### src/rtl/vote_pkg.sv
// Shared constants and types for the 3-voter ballot controller.
// Imported by the debouncer and the session FSM.
package vote_pkg;

    localparam int N_VOTERS = 3;

    typedef enum logic [1:0] {
        ST_IDLE = 2'd0,
        ST_VOTE = 2'd1,
        ST_SHOW = 2'd2
    } state_t;

    function automatic int cw(input int n);
        return (n > 1) ? $clog2(n) : 1;
    endfunction

endpackage

### src/rtl/vote_session_ctrl_key_debounce.sv
// Key synchroniser plus stable-time debouncer.
// Emits a one-cycle pulse on each debounced press (1->0).
module key_debounce
    import vote_pkg::*;
#(
    parameter int CLK_FREQ    = 12_000_000,
    parameter int DEBOUNCE_MS = 20
) (
    input  logic clk,
    input  logic rst_n,
    input  logic key_n,
    output logic press_pulse
);

    localparam int DB_CYC = DEBOUNCE_MS * (CLK_FREQ / 1000);
    localparam int CW     = cw(DB_CYC);

    logic [1:0]    sync;
    logic          stable;
    logic [CW-1:0] cnt;

    always_ff @(posedge clk or negedge rst_n) begin
        if (!rst_n) begin
            sync        <= 2'b11;
            stable      <= 1'b1;
            cnt         <= '0;
            press_pulse <= 1'b0;
        end else begin
            sync        <= {sync[0], key_n};
            press_pulse <= 1'b0;
            if (sync[1] == stable) begin
                cnt <= '0;
            end else if (cnt == CW'(DB_CYC - 1)) begin
                cnt         <= '0;
                stable      <= sync[1];
                press_pulse <= ~sync[1];
            end else begin
                cnt <= cnt + CW'(1);
            end
        end
    end

endmodule

### src/rtl/vote_session_ctrl.sv
// Ballot sequencer: start key arms a timed vote window,
// then PASS/FAIL is shown for a fixed time.
module vote_session_ctrl
    import vote_pkg::*;
#(
    parameter int CLK_FREQ    = 12_000_000,
    parameter int DEBOUNCE_MS = 20,
    parameter int WINDOW_MS   = 10_000,
    parameter int SHOW_MS     = 3_000
) (
    input  logic                clk,
    input  logic                rst_n,
    input  logic                key_start_n,
    input  logic [N_VOTERS-1:0] key_vote_n,
    output logic [N_VOTERS-1:0] led_voted_n,
    output logic                led_pass_n,
    output logic                led_fail_n,
    output logic                busy
);

    localparam int DIV   = CLK_FREQ / 1000;
    localparam int DW    = cw(DIV);
    localparam int MAXMS = (WINDOW_MS > SHOW_MS) ? WINDOW_MS : SHOW_MS;
    localparam int MW    = cw(MAXMS);

    logic [1:0] rst_q;
    logic       rst_sync_n;

    always_ff @(posedge clk or negedge rst_n) begin
        if (!rst_n) rst_q <= 2'b00;
        else        rst_q <= {rst_q[0], 1'b1};
    end

    assign rst_sync_n = rst_q[1];

    logic [DW-1:0] div_cnt;
    logic          tick;

    always_ff @(posedge clk or negedge rst_sync_n) begin
        if (!rst_sync_n) begin
            div_cnt <= '0;
            tick    <= 1'b0;
        end else if (div_cnt == DW'(DIV - 1)) begin
            div_cnt <= '0;
            tick    <= 1'b1;
        end else begin
            div_cnt <= div_cnt + DW'(1);
            tick    <= 1'b0;
        end
    end

    logic                start_pulse;
    logic [N_VOTERS-1:0] vote_pulse;

    key_debounce #(.CLK_FREQ(CLK_FREQ), .DEBOUNCE_MS(DEBOUNCE_MS)) u_db_start (
        .clk         (clk),
        .rst_n       (rst_sync_n),
        .key_n       (key_start_n),
        .press_pulse (start_pulse)
    );

    for (genvar i = 0; i < N_VOTERS; i++) begin : g_vote
        key_debounce #(.CLK_FREQ(CLK_FREQ), .DEBOUNCE_MS(DEBOUNCE_MS)) u_db (
            .clk         (clk),
            .rst_n       (rst_sync_n),
            .key_n       (key_vote_n[i]),
            .press_pulse (vote_pulse[i])
        );
    end

    state_t              state, state_nx;
    logic [N_VOTERS-1:0] voted, voted_nx;
    logic                pass, pass_nx;
    logic [MW-1:0]       win_cnt, win_nx;
    logic [MW-1:0]       show_cnt, show_nx;

    always_comb begin
        state_nx = state;
        voted_nx = voted;
        pass_nx  = pass;
        win_nx   = win_cnt;
        show_nx  = show_cnt;
        case (state)
            ST_IDLE: begin
                if (start_pulse) begin
                    state_nx = ST_VOTE;
                    voted_nx = '0;
                    pass_nx  = 1'b0;
                    win_nx   = MW'(WINDOW_MS - 1);
                end
            end
            ST_VOTE: begin
                // a press landing on the expiry tick still counts
                voted_nx = voted | vote_pulse;
                if (tick && win_cnt != '0) win_nx = win_cnt - MW'(1);
                if ((&voted_nx) || (tick && win_cnt == '0)) begin
                    state_nx = ST_SHOW;
                    pass_nx  = (voted_nx[0] & voted_nx[1]) |
                               (voted_nx[1] & voted_nx[2]) |
                               (voted_nx[0] & voted_nx[2]);
                    show_nx  = MW'(SHOW_MS - 1);
                end
            end
            ST_SHOW: begin
                if (tick) begin
                    if (show_cnt == '0) begin
                        state_nx = ST_IDLE;
                        voted_nx = '0;
                        pass_nx  = 1'b0;
                    end else begin
                        show_nx = show_cnt - MW'(1);
                    end
                end
            end
            default: begin
                state_nx = ST_IDLE;
                voted_nx = '0;
                pass_nx  = 1'b0;
            end
        endcase
    end

    always_ff @(posedge clk or negedge rst_sync_n) begin
        if (!rst_sync_n) begin
            state       <= ST_IDLE;
            voted       <= '0;
            pass        <= 1'b0;
            win_cnt     <= '0;
            show_cnt    <= '0;
            led_voted_n <= '1;
            led_pass_n  <= 1'b1;
            led_fail_n  <= 1'b1;
            busy        <= 1'b0;
        end else begin
            state       <= state_nx;
            voted       <= voted_nx;
            pass        <= pass_nx;
            win_cnt     <= win_nx;
            show_cnt    <= show_nx;
            led_voted_n <= ~voted_nx;
            led_pass_n  <= !((state_nx == ST_SHOW) && pass_nx);
            led_fail_n  <= !((state_nx == ST_SHOW) && !pass_nx);
            busy        <= (state_nx != ST_IDLE);
        end
    end

endmodule

### config.mk
export PLATFORM = asap7
export DESIGN_NAME = vote_session_ctrl
export DESIGN_NICKNAME = d
export VERILOG_FILES = /design/src/rtl/vote_pkg.sv /design/src/rtl/vote_session_ctrl_key_debounce.sv /design/src/rtl/vote_session_ctrl.sv
export SDC_FILE = /design/constraint.sdc
export NUM_CORES = 1
export LEC_CHECK = 0
export BUFFER_PORTS_ARGS = -buffer_cell BUFx2_ASAP7_75t_R
export CAP_MARGIN = 10
export CORE_MARGIN = 2
export CORE_UTILIZATION = 55
export CORNER = BC
export CTS_BUF_LIST = BUFx4_ASAP7_75t_R BUFx8_ASAP7_75t_R
export DETAILED_ROUTE_END_ITERATION = 8
export PLACE_DENSITY = 0.77
export SLEW_MARGIN = 5
export SYNTH_ARGS = -nofsm -noshare
export SYNTH_HDL_FRONTEND = slang
export SYNTH_HIERARCHICAL = 1
export SYNTH_MINIMUM_KEEP_SIZE = 0
export SYNTH_SLANG_ARGS = --single-unit
### constraint.sdc
# times in ps, capacitances in fF
create_clock -name clk -period 1000 [get_ports clk]
set_input_delay 0 -clock clk [delete_from_list [all_inputs] [get_ports clk]]
set_output_delay 0 -clock clk [all_outputs]
set_load 5 [all_outputs]
**Word level (Yosys, flattened, before mapping)**

Index checks and enable logic that the tools add are counted.

- Flip-flop bits (word level): 145
- Bits of input ports: 6

- Bitwise gates (word level): 15
- Muxes and demuxes: 39
- Reduce and logical (&&, ||, !) cells: 22
- $add $sub $neg: 7
- Equal/unequal tests: 17

Operator list:

| cell | count |
|---|---|
| 18-bit 2-to-1 mux | 8 |
| 14-bit 2-to-1 mux | 6 |
| 18-bit by 1-bit adder with 18-bit output, second input constant | 4 |
| 18-bit == test, second input constant | 4 |
| 14-bit case mux with 2 select lines | 2 |
| 14-bit logical NOT | 2 |
| 14-bit by 1-bit subtractor with 14-bit output, second input constant | 2 |
| 14-bit by 1-bit adder with 14-bit output, second input constant | 1 |
| 14-bit == test, second input constant | 1 |
| 14-bit nonzero test | 1 |
| 1-bit 2-to-1 mux | 13 |
| 3-bit 2-to-1 mux | 3 |
| 3-bit case mux with 3 select lines | 1 |
| 2-bit 2-to-1 mux | 4 |
| 2-bit inequality test, second input constant | 4 |
| 1-bit inverter | 8 |
| 2-bit AND reduction | 4 |
| 2-bit case mux with 3 select lines | 1 |
| 3-bit AND reduction | 2 |
| 2-bit nonzero test | 3 |
| 1-bit == test | 4 |
| 2-bit == test, second input constant | 2 |
| 1-bit logical AND | 4 |
| 4-bit AND reduction | 1 |
| other kinds (10) | 15 |

**Longest topological paths before layout**

Gate-level depths: netlist (run 1).

- Depth in word-level cells: 9
- Depth in mapped cells: 7
- Mapped depth without buffers: 6

**Cells and area by module**

The synthesis (run 1) kept the hierarchy.

By module, submodules not included:

| module | instances | cells an instance | area an instance (um^2) |
|---|---|---|---|
| key_debounce | 4 | 99 | 15.951 |
| vote_session_ctrl | 1 | 292 | 43.696 |

**Worst setup path after synthesis (run 1)**

OpenSTA, ideal clock, no wires.

- Path type: reg2reg
- From: register show_cnt[3]
- To: register show_cnt[11]
- Buffers on the path: 1
- Setup time: 14.8 ps
- Data arrival time: 187.3 ps
- Slack: 797.9 ps
- Clock period less this slack: 202.1 ps
- Data required time: 985.2 ps
- Cell stages (with the launch flop): 7
- Path through: DFFASRHQNx1 > AND5x2 > AND4x2 > OR2x2 > BUFx6f > OR3x1 > OA211x2

- Word-level cells in the longest chain between the ends: 4
- Elaborated cells on any way between the ends: 7
- Classes of those cells: 1 x add/sub; 1 x eq/ne; 3 x mux; 2 x reduce/logical

Ends and longest elaborated chain:

| element | RTL line | text |
|---|---|---|
| from (decl) | vote_session_ctrl.sv:75 | `logic [MW-1:0] show_cnt, show_nx;` |
| from (signal assigned) | vote_session_ctrl.sv:139 | `show_cnt <= show_nx;` |
| 14-bit by 1-bit subtractor with 14-bit output | vote_session_ctrl.sv:111 | `show_nx = show_cnt - MW'(1);` |
| 14-bit 2-to-1 mux | vote_session_ctrl.sv:106 | `if (show_cnt == '0) begin` |
| 14-bit 2-to-1 mux | vote_session_ctrl.sv:105 | `if (tick) begin` |
| 14-bit case mux with 2 select lines | vote_session_ctrl.sv:83 | `case (state)` |

Several ways; a longest one is shown, not always the timed one. The select of a mux whose other input is x is not followed.
A chain may end at the register's enable or synchronous reset.

==> impl_metrics.toml, run 1 <==
[status]
status = "finished, final reports clean"

[worst_hold_path]
hold_path_class = "in2reg"
worstHoldStart = "key_start_n"
worstHoldEndpoint = "u_db_start/sync[0]"
whs_path_depth = 7

[floorplanning]
core_area_um2 = 191
fp.dieArea_um2 = 323
die_w_um = 18.0
start_util_pct = 56.3
die_h_um = 18.0
ioPinCount = 12
std_cell_rows = 51

[sta]
period_share_pct = 25.3
hold_violations = 0
rsz0062_at_grt = "no"
fmax_ghz = 3.96
skew_ps = 3.92
fin_ws_ps = 747
slew_viol_final = 0
relSlewSlack_pct = 38.7
setup_violations = 0
worst_pin_slew_ps = 196
post-route-min-period_ps = 253
setup_tns_ps = 0

[placed_design]
placed_cell_area_um2 = 116
hpwl_mm = 1.20
port_buffers = 11
pre_cts_ws_ps = 755
gp_congestion = 0.557

[finish]
final_util_pct = 64.2
finalNetCount = 879
final_area_um2 = 123
n_antenna_cell = 0
area_growth_pct = 14.2
drive_gt1_share_pct = 22.9

[logic_synthesis]
postSynthCellCount = 688
synthFlopType = "DFFASRHQNx1"
synth_most_common_cell = "DFFASRHQNx1"
synth-xor-area-share_pct = 3.58
yosysTopAreaCellShare_pct = 51.1
synth.area.top_cells = "DFFASRHQNx1 (51%), AND3x1 (5.4%), NAND2x1 (4.6%), OAI21x1 (3.9%), INVx1 (3.5%)"
async_reset_ff_share_pct = 100
ys_ff_latch = 145
yosys.area.top_type = "DFFASRHQNx1"
syn-cell-area_um2 = 107
ys.warnings.count = 36
synth-seq-area-share_pct = 51.1
synth_common_cells = "DFFASRHQNx1 (145), INVx1 (86), AND3x1 (66)"
synth_fa_ha_area_share_pct = 0.122
synth_compound_area_share_pct = 12.4
syn_area_per_cell_um2 = 0.156
synth_comb_area_leader = "simple AND/OR/NAND/NOR gates"
synthSimpleGateAreaFrac_pct = 27.7
synth_cell_types = 40

[drt]
firstDrtPassIters = 4
postRouteAntennaNets = 0
drt_iter0_markers = 199
routed_wl_mm = 1.73
drc = 0
via_per_inst = 7.06
wl_per_cell_um = 1.75
vias = 6972

[pwr]
p_sw_share_pct = 31.0
seq_power_share_pct = 39.7
p_leak_nw = 56.4
p_sw_mw = 0.104
intPower_mw = 0.232
combPwrFrac_pct = 5.9
powerDensity_nw_per_um2 = 2740
clkPwrFrac_pct = 54.4
ir_worst_vdd_uv = 1300

[global_route]
grt_pass1_wl_mm = 2.95
grt_pass1_vias = 6626
grt_overflow_total = 0
grtUsageTotal_pct = 6.60
grt_max_degree = 78

[clocking]
cts.sinks = 145
clockBufferDepth = 2
cts_resized = 0
clk_latency_ps = 58
cts_setup_buffers = 0
cts_buffers = 17
tritoncts = "done"
h-tree-depth = 4
clockRootBuffer = "BUFx4"
clkTransAtPathRegs_ps = 13

[setup_path]
critPathBufInv = 2
path_cells = "INVx3 -> BUFx3"
r2r_slack_ps = 747
cp.arrival_ps = 295
worst_path_dominant_cell_family = "buffers and inverters"
r2r-start = "rst_q[1]"
critPathMaxStageDelay_ps = 86
rr_endpoint = "led_voted_n[1]"
cp.required_ps = 1042
cp-end-kind = "async pin"
crit_start = "rst_q[1]"
slowest_stage = "BUFx3"
crit_type = "reg2async"
cp_max_fo = 77
cp-start-kind = "flip-flop"
rr_worst_depth = 2

[run]
cap_violations = 0
registers in the layout, summed over array words and instances (netlist names), 2 cells and up:
signal	count
div_cnt	14
g_vote.u_db/cnt	54
g_vote.u_db/press_pulse	3
g_vote.u_db/stable	3
g_vote.u_db/sync	6
led_voted_n	3
rst_q	2
show_cnt	14
state	2
u_db_start/cnt	18
u_db_start/sync	2
voted	3
win_cnt	14
worst min-delay path: cells and delay by family:
| kind | cells | cell delay [ps] |
|---|---|---|
| buffers and inverters | 7 | 82 |
power groups by stage:
stage          combinational (mW)  clock, mW  sequential, mW
4_1_cts                    0.0196      0.185           0.133
3_3_place_gp               0.0168          0           0.136
2_1_floorplan              0.0154          0           0.136
6_report                   0.0200      0.183           0.133
5_1_grt                    0.0213      0.191           0.133
3_5_place_dp               0.0170          0           0.137
cell families (layout without fill, tap and decap cells):
group                      Yosys count  in the layout
DFF                                145            145
xor gates and xnor gates            24             24
buffers and inverters              105            162
adders and majority gates            1              1
and+or+nand+nor                    305            305
other                                5            146
AOI/OAI and AO/OA                  103            103
cells in the final DEF (no fill, tap or decap), types with 3 or more instances in the layout:
cell type / netlist / layout
AND3x1: 66 / 66
INVx4: 0 / 3
OR5x1: 21 / 21
OR3x4: 4 / 4
NOR3x1: 8 / 8
INVx3: 0 / 3
AO21x1: 11 / 11
INVx2: 1 / 4
OA31x2: 6 / 6
OR2x4: 4 / 4
AND5x1: 5 / 5
OR3x2: 4 / 4
OR4x2: 8 / 8
OR4x1: 32 / 32
TIEHIx1: 5 / 146
XOR2x2: 17 / 17
BUFx8: 0 / 19
OR3x1: 42 / 42
AO21x2: 3 / 3
OA21x2: 13 / 13
DFFASRHQNx1: 145 / 145
BUFx2: 12 / 42
AND2x2: 27 / 27
OR2x2: 6 / 6
NOR2x1: 10 / 10
AOI21x1: 10 / 10
XNOR2x2: 7 / 7
OA211x2: 11 / 11
INVx1: 86 / 85
AND4x1: 5 / 5
INVx5: 0 / 4
AO31x2: 9 / 9
OAI21x1: 36 / 36
NAND2x1: 57 / 57
final cells by class:
cell class	count	area, um2
clock buffers	20	3.43
clock inverters	12	0.991
fillers	909	68.3
inverters	87	3.85
multi-input cells	433	47.0
flip-flops and latches	145	55.0
well taps	102	2.97
tie cells	146	6.39
repair buffers	43	3.15
worst max-delay path by stage:
stage / end / depth (start not counted)
global placement: win_cnt[6] / 5
detailed placement: win_cnt[6] / 5
floorplan: g_vote[0].u_db/stable / 1
global route: led_voted_n[1] / 2
CTS: win_cnt[6] / 5
finish: led_voted_n[1] / 2
timing repair:
action                                  4_1_cts  5_1_grt
endpoints found under the setup margin        0        0
hold buffers                                 31        0
hold endpoints to repair                      6        0
routing by layer:
layer  wire length, um  part of all wire (%)  vias to the layer above  GRT usage [%]
M3                 962                    56                      375           14.7
M5                  16                  0.93                        0           1.07
M7                   0                     0                        -              0
M4                 133                   7.7                       20           1.91
M6                   0                     0                        0              0
M2                 616                    36                     3948           14.3
M1                   -                     -                     2629              -
metrics by stage:
step           power [mW]  hold WS (ps)  cells
6_report            0.336          11.3    988
5_1_grt             0.346          8.27    988
4_1_cts             0.338          8.51    988
3_5_place_dp        0.154         -6.55    925
3_3_place_gp        0.153         -6.60    925
2_1_floorplan       0.152         -16.9    829
(Power assumes the default switching activity.)
==> run 2: changes to the inputs <==
--- a/config.mk
+++ b/config.mk
@@ -5,6 +5,7 @@
 export SDC_FILE = /design/constraint.sdc
 export NUM_CORES = 1
 export LEC_CHECK = 0
+export ABC_AREA = 1
 export BUFFER_PORTS_ARGS = -buffer_cell BUFx2_ASAP7_75t_R
 export CAP_MARGIN = 10
 export CORE_MARGIN = 2
==> constraint.sdc (replaced) <==
# times in ps, capacitances in fF
create_clock -name clk -period 248 [get_ports clk]
set_input_delay 0 -clock clk [delete_from_list [all_inputs] [get_ports clk]]
set_output_delay 0 -clock clk [all_outputs]
set_load 5 [all_outputs]
==> impl_metrics.toml, run 2 <==
[finish]
drive_gt1_share_pct = 19.3
final_cell_mix = "TIEHIx1 (146), DFFASRHQNx1 (145), INVx1 (121), NAND2x1 (104), NOR2x1 (98)"
largest-register = "g_vote.u_db/cnt"
area_growth_pct = 13.6
finalNetCount = 1067
n_antenna_cell = 0
layout_commonest_cell = "TIEHIx1"
final_area_um2 = 141
largest_reg_flops = 54
final_util_pct = 64.8
top_regs = "g_vote.u_db/cnt: 54 flops, u_db_start/cnt: 18 flops"

[clocking]
cts_buffers = 17
hold_buffers = 31
cts_resized = 0
cts_setup_buffers = 0
clockBufferDepth = 2
clockRootBuffer = "BUFx4"
clk_latency_ps = 60
cts.sinks = 145
h-tree-depth = 4
clkTransAtPathRegs_ps = 13
tritoncts = "done"

[floorplanning]
die_w_um = 19.0
fp.dieArea_um2 = 361
start_util_pct = 57.0
core_area_um2 = 217
ioPinCount = 12
die_h_um = 19.0
std_cell_rows = 54

[logic_synthesis]
yosys.area.top_type = "DFFASRHQNx1"
syn-cell-area_um2 = 124
async_reset_ff_share_pct = 100
synth_common_cells = "DFFASRHQNx1 (145), INVx1 (122), NAND2x1 (104)"
synthFlopType = "DFFASRHQNx1"
ys_ff_latch = 145
syn_area_per_cell_um2 = 0.144
postSynthCellCount = 861
synth_most_common_cell = "DFFASRHQNx1"
synth-seq-area-share_pct = 44.4
synth.area.top_cells = "DFFASRHQNx1 (44%), NAND2x1 (7.3%), NOR2x1 (6.9%), AND3x1 (4.3%), INVx1 (4.3%)"
synth_cell_types = 32
ys.warnings.count = 36
yosysTopAreaCellShare_pct = 44.4

[sta]
rsz0062_at_grt = "no"
relSlewSlack_pct = 73.8
slew_viol_final = 0
hold_violations = 0
setup_violations = 0
fin_ws_ps = 25.9
skew_ps = 5.00
period_share_pct = 89.6
setup_tns_ps = 0
post-route-min-period_ps = 222
worst_pin_slew_ps = 83.8
fmax_ghz = 4.50

[setup_path]
worst_path_dominant_cell_family = "simple AND/OR/NAND/NOR gates"
slowest_stage = "DFFASRHQNx1"
path_common_cell = "AOI21x1"
cp.arrival_ps = 275
cp_max_fo = 10
cp-start-kind = "flip-flop"
crit_type = "reg2reg"
critPathMaxStageDelay_ps = 56
path_cells = "NAND2x2 -> NOR2x2 -> NAND2x1 -> NOR2x1 -> AOI21x1 -> OAI21x1 -> BUFx6f -> NAND3x1 -> AOI21x1"
cp.required_ps = 301
critPathBufInv = 1
cp-end-kind = "flip-flop"

[status]
status = "finished, final reports clean"

[placed_design]
port_buffers = 11
pre_cts_ws_ps = 29.0
hpwl_mm = 1.35
placed_cell_area_um2 = 134
gp_congestion = 0.562

[drt]
firstDrtPassIters = 4
drt_iter0_markers = 132
vias = 7403
wl_per_cell_um = 1.50
drc = 0
via_per_inst = 6.26
routed_wl_mm = 1.78
postRouteAntennaNets = 0

[pwr]
seq_power_share_pct = 40.4
ir_worst_vdd_uv = 4320
p_leak_nw = 65.8
power_mw = 1.32
intPower_mw = 0.898
powerDensity_nw_per_um2 = 9400
p_sw_share_pct = 32.1
combPwrFrac_pct = 6.6
clkPwrFrac_pct = 53.0
p_sw_mw = 0.425

[run]
cap_violations = 0

[global_route]
grt_pass1_vias = 6917
grt_overflow_total = 0
grtUsageTotal_pct = 6.26
grt_pass1_wl_mm = 3.12
grt_max_degree = 58

[worst_hold_path]
hold_path_class = "in2reg"
[run 2: cell count changes after synthesis, sizes merged, moves of 31 or more]
cell | before | now
AOI21 | 10 | 44
INV | 87 | 136
NOR2 | 10 | 124
NAND2 | 57 | 128
OR3 | 50 | 1
OR4 | 40 | 6
NAND3 | 2 | 33
[run 2: path summary, 6_finish.rpt]
kind / start / to / slack (ps) / depth (start not counted)
setup / recovery: win_cnt[0] / show_cnt[13] / 26 / 9
hold / removal: key_vote_n[2] / g_vote[2].u_db/sync[0] / 11 / 7
setup reg to reg: win_cnt[0] / show_cnt[13] / 26 / 9
hold reg to reg: rst_q[0] / rst_q[1] / 29 / 1
max in group asynchronous: rst_q[1] / g_vote[1].u_db/sync[1] / 113 / 2
min in group asynchronous: rst_n / rst_q[1] / 14 / 8
[run 2: kinds of logic after synthesis]
| kind of cell | share of synthesized area (%) |
|---|---|
| DFF | 44.4 |
| adders and majority gates | 0.106 |
| buffers and inverters | 6.04 |
| xor gates and xnor gates | 2.98 |
| other | 0.177 |
| AOI/OAI and AO/OA | 10.8 |
| and+or+nand+nor | 35.5 |
[run 2: stage by stage]
| step | cells | hold WS [ps] |
|---|---|---|
| 2_1_floorplan | 1002 | -16.9 |
| 3_3_place_gp | 1119 | -6.62 |
| 3_5_place_dp | 1119 | -6.54 |
| 4_1_cts | 1182 | 7.68 |
| 5_1_grt | 1182 | 8.49 |
| 6_report | 1182 | 11.4 |
[run 2: tightest hold or removal path, delay by kind of cell]
family	cells	cell delay (ps)
buf+inv	7	82
[run 2: power groups by stage]
stage                     logic (mW)  clock network (mW)  registers [mW]
after floorplan               0.0630                   0           0.547
after global placement        0.0764                   0           0.547
after detailed placement      0.0768                   0           0.547
after CTS                     0.0874               0.712           0.534
after global routing          0.0939               0.740           0.534
final                         0.0879               0.701           0.534
[run 2: area by class of cell]
class / count / area [um2]
Clock buffer: 18 / 3.08
Sequential cell: 145 / 55.0
Multi-Input combinational cell: 564 / 61.2
Clock inverter: 14 / 1.08
Tie cell: 146 / 6.39
Tap cell: 108 / 3.15
Timing Repair Buffer: 51 / 4.37
Inverter: 136 / 6.50
Fill cell: 1158 / 76.6
[run 2: routing by layer]
| layer | vias to the layer above | track usage [%] | wire length [um] |
|---|---|---|---|
| M2 | 4185 | 14.4 | 720 |
| M6 | 0 | 0 | 0 |
| M7 | - | 0 | 0 |
| M4 | 23 | 1.77 | 105 |
| M5 | 0 | 1.21 | 22 |
| M3 | 224 | 13.0 | 928 |
| M1 | 2971 | - | - |
==> run 3: changes to the inputs <==
--- a/config.mk
+++ b/config.mk
@@ -8,6 +8,7 @@
 export ABC_AREA = 1
 export BUFFER_PORTS_ARGS = -buffer_cell BUFx2_ASAP7_75t_R
 export CAP_MARGIN = 10
+export CORE_ASPECT_RATIO = 0.7
 export CORE_MARGIN = 2
 export CORE_UTILIZATION = 55
 export CORNER = BC
==> impl_metrics.toml, run 3 (synthesis results as in run 2) <==
[setup_path]
crit_type = "reg2reg"
cp.required_ps = 301
cp_max_fo = 8
cp-end-kind = "flip-flop"
cp.arrival_ps = 278
cp-start-kind = "flip-flop"

[clocking]
cts.sinks = 145
cts_buffers = 17
clockBufferDepth = 2
tritoncts = "done"
h-tree-depth = 4
clk_latency_ps = 60
clockRootBuffer = "BUFx4"
cts_resized = 0
clkTransAtPathRegs_ps = 16

[drt]
firstDrtPassIters = 4
drc = 0
vias = 7503
postRouteAntennaNets = 0
drt_iter0_markers = 149
routed_wl_mm = 1.89
wl_per_cell_um = 1.63
via_per_inst = 6.44

[sta]
relSlewSlack_pct = 69.3
period_share_pct = 91.1
rsz0062_at_grt = "no"
worst_pin_slew_ps = 98.4
slew_viol_final = 0
post-route-min-period_ps = 226
fmax_ghz = 4.43
fin_ws_ps = 22.2
setup_violations = 0
skew_ps = 4.53
hold_slack_ps = 9.36
setup_tns_ps = 0
hold_violations = 0

[placed_design]
pre_cts_ws_ps = 28.5
place_inst = 1102
port_buffers = 11
hpwl_mm = 1.44
gp_congestion = 0.553

[pwr]
powerDensity_nw_per_um2 = 9640
ir_worst_vdd_uv = 5480
p_leak_nw = 65.6

[finish]
layout_commonest_cell = "TIEHIx1"
top_regs = "g_vote.u_db/cnt: 54 flops, u_db_start/cnt: 18 flops"
area_growth_pct = 13.6
fin_cells = 1165
largest_reg_flops = 54
finalNetCount = 1068
fillerInstances = 1109
n_antenna_cell = 0
largest-register = "g_vote.u_db/cnt"
drive_gt1_share_pct = 19.3
multi_input_area_um2 = 61.2
regArea_um2 = 55.0
final_cell_mix = "TIEHIx1 (146), DFFASRHQNx1 (145), INVx1 (121), NAND2x1 (104), NOR2x1 (98)"

[global_route]
grt_max_degree = 33
grt_overflow_total = 0
grtUsageTotal_pct = 6.55
grt_pass1_wl_mm = 3.20
grt.busiest_layer = "M2"
grt_pass1_vias = 6819
m4_usage_pct = 1.95
m2_usage_pct = 17.2
grt_use_m3_pct = 11.8

[floorplanning]
fp.dieArea_um2 = 363
die_h_um = 16.6
start_util_pct = 57.0
core_area_um2 = 217
std_cell_rows = 45
ioPinCount = 12
die_w_um = 21.9

[status]
status = "finished, final reports clean"

[worst_hold_path]
hold_path_class = "in2reg"

[run]
cap_violations = 0
==> run 3: cell types whose count changed in the layout (fill, tap and decap cells not counted), sizes merged <==
| cell | before | now |
|---|---|---|
| BUF | 69 | 71 |
| INV | 150 | 146 |
| CKINVDC | 0 | 3 |
==> run 3: final cells by class <==
class                   instances  share of cell area (%)
well taps                      90                    1.87
clock inverters                13                    1.33
inverters                     136                    4.62
repair buffers                 52                    2.88
tie cells                     146                    4.54
flip-flops and latches        145                    39.1
multi-input cells             564                    43.5
clock buffers                  19                    2.21
==> run 3: path summary, 6_finish.rpt <==
| kind | start | to | slack [ps] | depth (start not counted) |
|---|---|---|---|---|
| setup / recovery | win_cnt[0] | show_cnt[13] | 22 | 9 |
| hold / removal | key_vote_n[1] | g_vote[1].u_db/sync[0] | 9 | 7 |
| setup reg to reg | win_cnt[0] | show_cnt[13] | 22 | 9 |
| hold reg to reg | g_vote[1].u_db/sync[0] | g_vote[1].u_db/sync[1] | 31 | 1 |
| max in group asynchronous | rst_q[1] | g_vote[0].u_db/sync[0] | 108 | 2 |
| min in group asynchronous | rst_n | rst_q[1] | 11 | 8 |
==> run 3: report_power, final <==
group | switching (mW) | internal, mW | total (mW)
combinational | 0.0622 | 0.0238 | 0.0861
sequential | 0.00953 | 0.524 | 0.534
clock | 0.379 | 0.358 | 0.737
==> run 3: layer usage <==
layer,wire (um),vias to the layer above
M1,-,2973
M3,873,321
M7,0,-
M6,0,0
M5,20,0
M2,827,4184
M4,172,25
==> run 3: repair_timing <==
action	CTS	global route
setup buffers	0	0
hold endpoints to repair	6	0
hold buffers	31	0
endpoints found under the setup margin	0	0
==> run 3: critical path: stages, from the launching register on <==
cell	delay [ps]
DFFASRHQNx1	56
NAND2x2	17
NOR2x2	16
NAND2x1	21
NOR2x1	12
AOI21x1	13
OAI21x1	26
BUFx3	30
NAND3x1	14
AOI21x1	10
==> run 3: metrics by stage <==
step	utilization (%)	power, mW	cell area (um2)
after floorplan	-	0.610	130
after global placement	61.5	0.621	133
after detailed placement	61.5	0.622	133
after CTS	64.8	1.36	141
after global routing	64.8	1.40	141
final	64.8	1.36	141
